$ cat config.mk
export PLATFORM = asap7
export DESIGN_NAME = monitor_sweep_scheduler
export DESIGN_NICKNAME = d
export VERILOG_FILES = /design/src/rtl/monitor_sweep_scheduler.sv
export SDC_FILE = /design/constraint.sdc
export NUM_CORES = 1
export LEC_CHECK = 0
export BUFFER_PORTS_ARGS = -buffer_cell BUFx2_ASAP7_75t_R
export CAP_MARGIN = 10
export CORE_MARGIN = 1.5
export CORE_UTILIZATION = 51
export CORNER = WC
export DETAILED_ROUTE_END_ITERATION = 10
export PLACE_DENSITY = 0.77
export SLEW_MARGIN = 5
export SYNTH_ARGS = -nofsm -noshare
export SYNTH_HDL_FRONTEND = slang
export SYNTH_SLANG_ARGS = --single-unit
$ cat constraint.sdc
# times in ps, capacitances in fF
create_clock -name clk -period 380 [get_ports clk]
set_input_delay 0 -clock clk [delete_from_list [all_inputs] [get_ports clk]]
set_output_delay 0 -clock clk [all_outputs]
set_load 2 [all_outputs]
$ cat src/rtl/monitor_sweep_scheduler.sv
// Periodic temp/hum/pres acquisition over a shared req/ack bus, with per-sweep
// readback of the classifier code and de-escalation hysteresis on the alert level.
module monitor_sweep_scheduler #(
   parameter int unsigned SAMPLE_PERIOD = 1000,
   parameter int unsigned TIMEOUT       = 64,
   parameter int unsigned HOLD_SWEEPS   = 4
) (
   input  logic       clk,
   input  logic       rst,
   input  logic       enable,
   output logic       sensor_req,
   output logic [1:0] sensor_sel,
   input  logic       sensor_ack,
   input  logic [7:0] sensor_data,
   output logic [7:0] temp_q,
   output logic [7:0] hum_q,
   output logic [7:0] pres_q,
   input  logic [1:0] alert_in,
   output logic [1:0] alert_level,
   output logic       sweep_done,
   output logic [2:0] sensor_fault,
   output logic       busy
);
   localparam int unsigned PW    = $clog2(SAMPLE_PERIOD + 1);
   localparam int unsigned TW    = $clog2(TIMEOUT + 1);
   localparam int unsigned HW_CL = $clog2(HOLD_SWEEPS + 1);
   localparam int unsigned HW    = (HW_CL > 3) ? HW_CL : 3;

   localparam logic [PW-1:0] PERIOD_LAST = PW'(SAMPLE_PERIOD - 1);
   localparam logic [TW-1:0] TMO_LAST    = TW'(TIMEOUT - 1);
   localparam logic [HW-1:0] HOLD_LAST   = HW'(HOLD_SWEEPS - 1);

   typedef enum logic [1:0] {IDLE, ACQ, EVAL} state_t;

   state_t          state, state_d;
   logic [PW-1:0]   period_cnt, period_d;
   logic [TW-1:0]   tmo_cnt, tmo_d;
   logic [HW-1:0]   hyst_cnt, hyst_d;
   logic            req_d;
   logic [1:0]      sel_d;
   logic [7:0]      temp_d, hum_d, pres_d;
   logic [1:0]      level_d;
   logic            done_d;
   logic [2:0]      fault_d;
   logic            busy_d;

   // State and output registers
   always_ff @(posedge clk) begin
      if (rst) begin
         state        <= IDLE;
         period_cnt   <= '0;
         tmo_cnt      <= '0;
         hyst_cnt     <= '0;
         sensor_req   <= 1'b0;
         sensor_sel   <= 2'd0;
         temp_q       <= 8'd0;
         hum_q        <= 8'd0;
         pres_q       <= 8'd0;
         alert_level  <= 2'd0;
         sweep_done   <= 1'b0;
         sensor_fault <= 3'd0;
         busy         <= 1'b0;
      end else begin
         state        <= state_d;
         period_cnt   <= period_d;
         tmo_cnt      <= tmo_d;
         hyst_cnt     <= hyst_d;
         sensor_req   <= req_d;
         sensor_sel   <= sel_d;
         temp_q       <= temp_d;
         hum_q        <= hum_d;
         pres_q       <= pres_d;
         alert_level  <= level_d;
         sweep_done   <= done_d;
         sensor_fault <= fault_d;
         busy         <= busy_d;
      end
   end

   // Next-state and next-output logic
   always_comb begin
      state_d  = state;
      period_d = period_cnt;
      tmo_d    = tmo_cnt;
      hyst_d   = hyst_cnt;
      req_d    = sensor_req;
      sel_d    = sensor_sel;
      temp_d   = temp_q;
      hum_d    = hum_q;
      pres_d   = pres_q;
      level_d  = alert_level;
      done_d   = 1'b0;
      fault_d  = sensor_fault;
      busy_d   = busy;

      case (state)
         IDLE: begin
            if (enable) begin
               if (period_cnt == PERIOD_LAST) begin
                  period_d = '0;
                  sel_d    = 2'd0;
                  req_d    = 1'b1;
                  busy_d   = 1'b1;
                  state_d  = ACQ;
               end else begin
                  period_d = period_cnt + PW'(1);
               end
            end
         end
         ACQ: begin
            tmo_d = tmo_cnt + TW'(1);
            // An ack on the expiry cycle still counts as a good sample
            if (sensor_ack || (tmo_cnt == TMO_LAST)) begin
               tmo_d               = '0;
               fault_d[sensor_sel] = ~sensor_ack;
               if (sensor_ack) begin
                  case (sensor_sel)
                     2'd0:    temp_d = sensor_data;
                     2'd1:    hum_d  = sensor_data;
                     default: pres_d = sensor_data;
                  endcase
               end
               if (sensor_sel == 2'd2) begin
                  req_d   = 1'b0;
                  done_d  = 1'b1;
                  state_d = EVAL;
               end else begin
                  sel_d = sensor_sel + 2'd1;
               end
            end
         end
         EVAL: begin
            state_d = IDLE;
            busy_d  = 1'b0;
            // Escalate at once; lower only after HOLD_SWEEPS consecutive lower codes
            if (alert_in > alert_level) begin
               level_d = alert_in;
               hyst_d  = '0;
            end else if (alert_in == alert_level) begin
               hyst_d = '0;
            end else if (hyst_cnt == HOLD_LAST) begin
               level_d = alert_in;
               hyst_d  = '0;
            end else begin
               hyst_d = hyst_cnt + HW'(1);
            end
         end
         default: begin
            state_d = IDLE;
         end
      endcase
   end
endmodule

==> out/metrics.cfg, run 1 <==
[floorplan]
io_pins=48
die-area_um2=138
die_width_um=11.7
rows=31
core_region_area_um2=72.8
die_h_um=11.7
initial_core_util_pct=53.6

[sta]
finalSetupViolCount=1
tightest_slew_ps=119
drv_slew=0
hold_viol=0
tns_ps=-4.62
fmax_ghz=2.60
clock_skew_ps=10.3
min_period_ps=385
finalCritPeriodShare_pct=101
rsz0062_at_grt=true
slew_headroom_pct=62.8
finalWorstSetupSlack_ps=-4.62

[cts]
cts_buffer_depth=2
h-tree-depth=2
cts_sinks=56
clkLatencyLatePin_ps=90
cts_buffers=5
cts_tree=done
root_buffer=BUFx2
clk_pin_slew_worst_paths_ps=77

[place]
dp_slack_ps=5.41
finalWeightedCongestion=0.547
io_buffers=47
dp_hpwl_um=530

[power_and_ir_drop]
intPower_uw=160
p_clk_share_pct=28.2
netSwitchingPower_uw=51.6
vdd_drop_max_mv=1.68
p_total_uw=212
p_leak_nw=657
p_seq_share_pct=65.0
comb_power_share_pct=6.7
p_per_area_mw_per_mm2=4580
netSwitchingFraction_pct=24.3

[global_routing]
gr-total-overflow=0
first_global_vias=2656
grt_pass1_wl_mm=1.20
track_usage_pct=6.52
grt_max_degree=20

[worst_setup_path]
cp_num_buf_inv=0
cp.required_ps=448
crit_chain=OR4x1 -> OR5x1 -> NAND3x1 -> AND3x1 -> OA211x2
cpMaxStageDelayCell=DFFHQNx1
crit_family=simple AND/OR/NAND/NOR gates
end_kind=flop
cp_max_fo=3
worst_ep_arrival_time_ps=453
critical_path_class=flop to flop
ff2ff_setup_slack_ps=-5
start_kind=flop
slowest_delay_ps=97

[yosys]
synth_cells=307
postSynthAreaPerCell_um2=0.127
synth_area_um2=39.0
ys_seq_area_share_pct=41.9
ys_seq_elements=56
async_reset_ff_share_pct=0
syn-num-nets=321
yosys_most_used_dff=DFFHQNx1
yosysWarnings=1
ys_types=37

[status]
violations=negative setup slack
run_status=finished with violations

[finish]
fill_cells=362
drive_above_1_share_pct=51.7
mostFrequentLayoutCell=BUFx2
antenna_cells=0
layout_common_cells=BUFx2 (117), DFFHQNx1 (56), INVx1 (46)
area_growth_syn_to_layout_pct=18.7
nets=398
utilization_pct=63.6

[detailed_routing]
routed_wl_um=715
firstDrtPassIters=4
via_per_inst=6.23
vias=2786
wl_per_cell_um=1.60
drt-initial-drc-count=36
route.detailed.drc=0
drtAntennaViolNets=0

[run]
drv_cap=0

[min_path]
hold_path_class=primary input to flop

==> cell type report <==
| cell class | count | area [µm²] | share of cell area [%] |
|---|---|---|---|
| Clock buffer | 5 | 0.365 | 0.788 |
| Tap cell | 62 | 1.81 | 3.91 |
| Timing Repair Buffer | 115 | 8.49 | 18.3 |
| Inverter | 48 | 2.17 | 4.70 |
| Clock inverter | 3 | 0.277 | 0.599 |
| Multi-Input combinational cell | 158 | 16.8 | 36.4 |
| Sequential cell | 56 | 16.3 | 35.3 |
==> metal layers <==
layer | track usage, % | wire length, µm | vias to the layer above
M7 | 0 | 0 | -
M6 | 0 | 0 | 0
M5 | 1.77 | 22 | 0
M4 | 2.12 | 73 | 27
M3 | 13.6 | 347 | 148
M2 | 14.1 | 272 | 1471
M1 | - | - | 1140
==> worst paths after layout <==
path,start,cells after the start,endpoint
max,period_cnt[7],5,sensor_req
min,alert_in[1],4,alert_level[1]
max reg2reg,period_cnt[7],5,sensor_req
min reg2reg,hyst_cnt[2],2,hyst_cnt[2]
==> timing repair <==
| item | 4_1_cts | 5_1_grt |
|---|---|---|
| pin swaps | 2 | 7 |
| hold endpoints to repair | 42 | 2 |
| gates resized for setup | 1 | 2 |
| endpoints found under the setup margin | 11 | 12 |
| hold buffers | 29 | 2 |
| setup buffers | 3 | 5 |
==> power groups by stage <==
stage,clock (mW),sequential [mW],combinational (mW)
after CTS,0.0608,0.138,0.0139
after global routing,0.0648,0.138,0.0150
after detailed placement,0,0.143,0.00988
after global placement,0,0.143,0.00989
final,0.0599,0.138,0.0143
after floorplan,0,0.144,0.00571
==> state kept, by name, indices dropped and copies added, names as in the netlist <==
register,cells
sweep_done,1
state,2
busy,1
hyst_cnt,3
hum_q,8
sensor_req,1
period_cnt,10
pres_q,8
sensor_fault,3
alert_level,2
tmo_cnt,7
temp_q,8
sensor_sel,2
==> cells by family (layout without fill, tap and decap cells) <==
| logic type | after synthesis | in the layout | share of synthesized area (%) |
|---|---|---|---|
| compound gates | 57 | 57 | 17.7 |
| xor+xnor | 6 | 6 | 2.47 |
| fa+ha+maj | 1 | 1 | 0.337 |
| buf+inv | 93 | 171 | 14.9 |
| flops | 56 | 56 | 41.9 |
| simple gates | 94 | 94 | 22.7 |
==> cells in the mapped netlist, types with 2 or more instances <==
| master | instances | area, µm² |
|---|---|---|
| OA21x2 | 7 | 0.714 |
| NOR3x1 | 2 | 0.321 |
| OR4x1 | 6 | 0.612 |
| OAI21x1 | 6 | 0.700 |
| DFFHQNx1 | 56 | 16.3 |
| NAND2x1 | 18 | 1.57 |
| INVx1 | 46 | 2.01 |
| OA211x2 | 31 | 3.62 |
| OR3x1 | 18 | 1.57 |
| NOR2x1 | 7 | 0.612 |
| NAND3x1 | 2 | 0.321 |
| OR5x1 | 2 | 0.233 |
| XOR2x2 | 5 | 0.802 |
| BUFx3 | 2 | 0.175 |
| AND2x2 | 10 | 0.875 |
| BUFx6f | 5 | 0.729 |
| OR2x2 | 12 | 1.05 |
| BUFx2 | 38 | 2.77 |
| AND3x1 | 10 | 0.875 |
| AOI21x1 | 2 | 0.233 |
| AO21x1 | 4 | 0.350 |
| AND4x1 | 2 | 0.204 |
| OAI22x1 | 2 | 0.292 |
==> worst reg2reg max path, stage delays in order (launching register included) <==
cell	delay, ps
DFFHQNx1	97
OR4x1	68
OR5x1	86
NAND3x1	35
AND3x1	41
OA211x2	38
==> per-stage QoR <==
step | std cells | cell area [µm²] | hold WS, ps
4_1_cts | 440 | 45.7 | 0.0247
5_1_grt | 447 | 46.3 | 0.479
2_1_floorplan | 307 | 39.0 | 41.6
6_report | 447 | 46.3 | 5.40
3_5_place_dp | 400 | 42.7 | 61.0
3_3_place_gp | 400 | 42.7 | 60.4
Note: power is estimated with default switching activity, not from simulation.
==> run 2, diff against run 1 <==
--- a/config.mk
+++ b/config.mk
@@ -7,11 +7,15 @@
 export LEC_CHECK = 0
 export BUFFER_PORTS_ARGS = -buffer_cell BUFx2_ASAP7_75t_R
 export CAP_MARGIN = 10
+export CELL_PAD_IN_SITES_DETAIL_PLACEMENT = 1
+export CELL_PAD_IN_SITES_GLOBAL_PLACEMENT = 2
+export CORE_ASPECT_RATIO = 2
 export CORE_MARGIN = 1.5
-export CORE_UTILIZATION = 51
+export CORE_UTILIZATION = 33
 export CORNER = WC
+export CTS_CLUSTER_SIZE = 30
 export DETAILED_ROUTE_END_ITERATION = 10
-export PLACE_DENSITY = 0.77
+export PLACE_DENSITY_LB_ADDON = 0.1
 export SLEW_MARGIN = 5
 export SYNTH_ARGS = -nofsm -noshare
 export SYNTH_HDL_FRONTEND = slang
==> out/metrics.cfg, run 2 (synthesis gave the netlist of run 1 again) <==
[detailed_routing]
m3WireLength_um=524
wl_m4_um=29
drtAntennaViolNets=0
drt-initial-drc-count=44
route.detailed.drc=0
drt-m2-wl_um=310
via_per_inst=5.51
wl_per_cell_um=1.82
vias=2701
routed_wl_um=891
firstDrtPassIters=3

[power_and_ir_drop]
vdd_drop_max_mv=1.23
p_leak_nw=656
netSwitchingFraction_pct=23.4
p_per_area_mw_per_mm2=4540
intPower_uw=164
p_clk_share_pct=29.8
comb_power_share_pct=6.3
p_seq_share_pct=63.9
netSwitchingPower_uw=50.3

[finish]
utilization_pct=40.8
drive_above_1_share_pct=50.8
top_register=period_cnt
mostFrequentLayoutCell=BUFx2
fin_cells=490
area_growth_syn_to_layout_pct=21.4
nets=392
layout_common_cells=BUFx2 (104), DFFHQNx1 (56), INVx1 (45)
largest_register_ffs=10
antenna_cells=0

[floorplan]
core_region_area_um2=116
die-area_um2=196
die_width_um=10.7
initial_core_util_pct=33.6
io_pins=48
rows=56
die_h_um=18.4

[cts]
cts_sinks=56
clkLatencyLatePin_ps=87
h-tree-depth=2
clk_pin_slew_worst_paths_ps=45
cts_tree=done
cts_buffers=5
root_buffer=BUFx4
cts_buffer_depth=2

[min_path]
holdPathStages=4
hold_path_class=primary input to flop
whs_endpoint=sensor_sel[1]
min-delay-start=rst

[sta]
rsz0062_at_grt=true
finalSetupViolCount=0
min_period_ps=378
fmax_ghz=2.64
drv_slew=0
hold_viol=0
whs_ps=2.96
finalCritPeriodShare_pct=99.6
slew_headroom_pct=64.5
finalWorstSetupSlack_ps=1.56
tightest_slew_ps=114
clock_skew_ps=6.29
tns_ps=0

[place]
dp_slack_ps=6.55
finalWeightedCongestion=0.524
io_buffers=47
dp.cells=457
dp_hpwl_um=688

[worst_setup_path]
cpMaxStageDelayCell=DFFHQNx1
rr_startpoint=period_cnt[1]
worst_ep_arrival_time_ps=446
crit_chain=OR3x1 -> OR4x1 -> OR2x4 -> XOR2x2 -> AND2x2
cp.required_ps=447
slowest_delay_ps=88
critical_path_class=flop to flop
end_kind=flop
ff2ff_setup_slack_ps=2
start_kind=flop
reg2reg_depth=5
r2r-end=period_cnt[9]
cp_max_fo=5

[global_routing]
grt_pass1_wl_mm=1.38
first_global_vias=2700
track_usage_pct=5.62
grt_max_degree=26
gr-total-overflow=0

[status]
run_status=finished, final reports clean

[run]
drv_cap=0

run 2: per-stage QoR:
step | total power, mW | area (µm²)
floorplan | 0.149 | 39.0
global placement | 0.154 | 44.7
detailed placement | 0.154 | 44.7
CTS | 0.218 | 47.0
global route | 0.222 | 47.3
finish | 0.215 | 47.3
run 2: how the worst max path moves through the flow:
| stage | start | end | slack (ps) | depth (start not counted) |
|---|---|---|---|---|
| global route | period_cnt[0] | period_cnt[8] | -11 | 5 |
| CTS | period_cnt[1] | period_cnt[9] | 0.3 | 5 |
| floorplan | period_cnt[5] | sensor_req | -33 | 6 |
| finish | period_cnt[1] | period_cnt[9] | 2 | 5 |
| global placement | state[0] | period_cnt[9] | 9 | 5 |
| detailed placement | period_cnt[1] | period_cnt[9] | 7 | 5 |
run 2: layout make-up:
cell class,instances,area [µm²]
fill,763,68.6
clock buffer,5,0.510
clock inverter,2,0.146
sequential,56,16.3
tap,112,3.27
multi-input combinational,159,16.9
inverter,48,2.17
timing repair buffer,108,7.99
run 2: power groups by stage:
stage / Clock [mW] / Combinational [mW] / Sequential (mW)
6_report: 0.0640 / 0.0136 / 0.137
5_1_grt: 0.0702 / 0.0144 / 0.137
4_1_cts: 0.0664 / 0.0139 / 0.137
2_1_floorplan: 0 / 0.00571 / 0.144
3_3_place_gp: 0 / 0.0106 / 0.143
3_5_place_dp: 0 / 0.0106 / 0.143
run 2: timing repair:
item | in CTS | in global routing
endpoints found under the setup margin | 0 | 22
resized for setup | 0 | 4
hold buffers | 23 | 0
setup buffers | 0 | 2
hold endpoints to repair | 31 | 0
run 2: worst max-delay path, delay by kind of cell, from the launching register on:
family	cells	cell delay [ps]
xor+xnor	1	50
flops	1	88
simple gates	4	220
run 2: layer usage:
layer	track usage (%)	up-vias	part of all wire, %
M1	-	1129	-
M3	13.9	77	59
M4	1.19	29	3.3
M5	1.84	0	2.9
M6	0	0	0
M2	9.73	1466	35
M7	0	-	0
==> run 3, diff against run 2 <==
--- a/config.mk
+++ b/config.mk
@@ -15,7 +15,7 @@
 export CORNER = WC
 export CTS_CLUSTER_SIZE = 30
 export DETAILED_ROUTE_END_ITERATION = 10
-export PLACE_DENSITY_LB_ADDON = 0.1
+export PLACE_DENSITY = 0.85
 export SLEW_MARGIN = 5
 export SYNTH_ARGS = -nofsm -noshare
 export SYNTH_HDL_FRONTEND = slang
==> constraint.sdc (replaced) <==
# times in ps, capacitances in fF
create_clock -name clk -period 380 [get_ports clk]
set_input_delay 38 -clock clk [delete_from_list [all_inputs] [get_ports clk]]
set_output_delay 38 -clock clk [all_outputs]
set_load 2 [all_outputs]
==> out/metrics.cfg, run 3 (synthesis gave the netlist of run 1 again) <==
[status]
run_status=finished with violations
violations=negative setup slack

[sta]
fmax_ghz=2.58
slew_headroom_pct=57.6
rsz0062_at_grt=true
tightest_slew_ps=136
finalCritPeriodShare_pct=102
hold_viol=0
finalWorstSetupSlack_ps=-7.60
finalSetupViolCount=3
clock_skew_ps=6.29
drv_slew=0
whs_ps=6.80
min_period_ps=388

[detailed_routing]
vias=2750
via_per_inst=5.72
firstDrtPassIters=3
wl_per_cell_um=1.79
routed_wl_um=863
drtAntennaViolNets=0
drt-initial-drc-count=45
route.detailed.drc=0

[worst_setup_path]
end_kind=flop
critical_path_class=flop to flop
ff2ff_setup_slack_ps=-8
cp.required_ps=451
cp_max_fo=4
worst_ep_arrival_time_ps=459
start_kind=flop

[floorplan]
io_pins=48
die-area_um2=196
die_width_um=10.7
rows=56
initial_core_util_pct=33.6
core_region_area_um2=116
die_h_um=18.4

[cts]
cts_sinks=56
cts_buffers=5
root_buffer=BUFx4
cts_tree=done
clkLatencyLatePin_ps=87
clk_pin_slew_worst_paths_ps=45
cts_buffer_depth=2
h-tree-depth=2

[finish]
drive_above_1_share_pct=49.6
fill_cells=738
seqCellArea_um2=16.3
top_register=period_cnt
area_growth_syn_to_layout_pct=21.4
multi_input_area_um2=17.0
utilization_pct=40.8
nets=383
largest_register_ffs=10
antenna_cells=0
layout_common_cells=BUFx2 (93), DFFHQNx1 (56), INVx1 (46)
mostFrequentLayoutCell=BUFx2

[power_and_ir_drop]
vdd_drop_max_mv=1.91
p_leak_nw=668
p_per_area_mw_per_mm2=5080
p_total_uw=240

[global_routing]
grt_max_degree=18
first_global_vias=2724
gr-total-overflow=0
grt_pass1_wl_mm=1.34
track_usage_pct=5.41

[min_path]
hold_path_class=primary input to flop

[place]
dp_slack_ps=-4.20
dp_hpwl_um=688
finalWeightedCongestion=0.519
io_buffers=47

[run]
drv_cap=0

run 3: cell count changes in the layout (fill, tap and decap cells not counted), sizes merged:
cell  before  now
BUF      113  106
INV       50   48
run 3: repair_timing:
action,4_1_cts,5_1_grt
setup buffers,3,2
pin swaps,7,4
setup endpoints to repair,14,25
endpoints found under the hold margin,5,4
resized for setup,1,4
hold buffers,5,4
gates cloned,0,1
run 3: worst paths after layout:
path                    from               to  cells after the start
max reg2reg         state[1]    period_cnt[8]                      6
min              alert_in[0]   alert_level[0]                      2
min reg2reg  sensor_fault[2]  sensor_fault[2]                      1
max                 state[1]    period_cnt[8]                      6
run 3: through the flow:
stage | TNS (ps) | cell area [µm²] | instances
final | -11.2 | 47.3 | 481
after global routing | -69.6 | 47.3 | 481
after CTS | -20.1 | 46.7 | 474
after detailed placement | -4.20 | 44.9 | 459
after global placement | 0 | 44.9 | 459
after floorplan | -89.2 | 39.0 | 307
run 3: critical path, cell delays in order, from the launching register on:
cell,delay (ps)
DFFHQNx1,108
BUFx3,41
NAND3x1,15
OR4x1,73
OR4x2,78
NAND2x1,19
AND3x1,37
run 3: area by class of cell:
class | instances | area share (%)
well taps | 112 | 6.90
inverters | 48 | 4.56
multi-input cells | 159 | 36.0
clock buffers | 7 | 2.43
repair buffers | 99 | 15.6
flip-flops and latches | 56 | 34.5
run 3: routing by layer:
metal	share of wire, %	up-vias	wire, µm	GRT usage (%)
M7	0	-	0	0
M6	0	0	0	0
M5	2.8	0	24	1.90
M4	6.7	23	58	1.59
M3	59	128	512	13.4
M2	31	1488	268	8.78
M1	-	1111	-	-
run 3: power breakdown:
group / internal (mW) / leakage, nW / total [mW] / switching (mW)
Sequential: 0.137 / 141 / 0.137 / 0.000251
Combinational: 0.00519 / 505 / 0.0119 / 0.00619
Clock: 0.0480 / 22.4 / 0.0913 / 0.0432
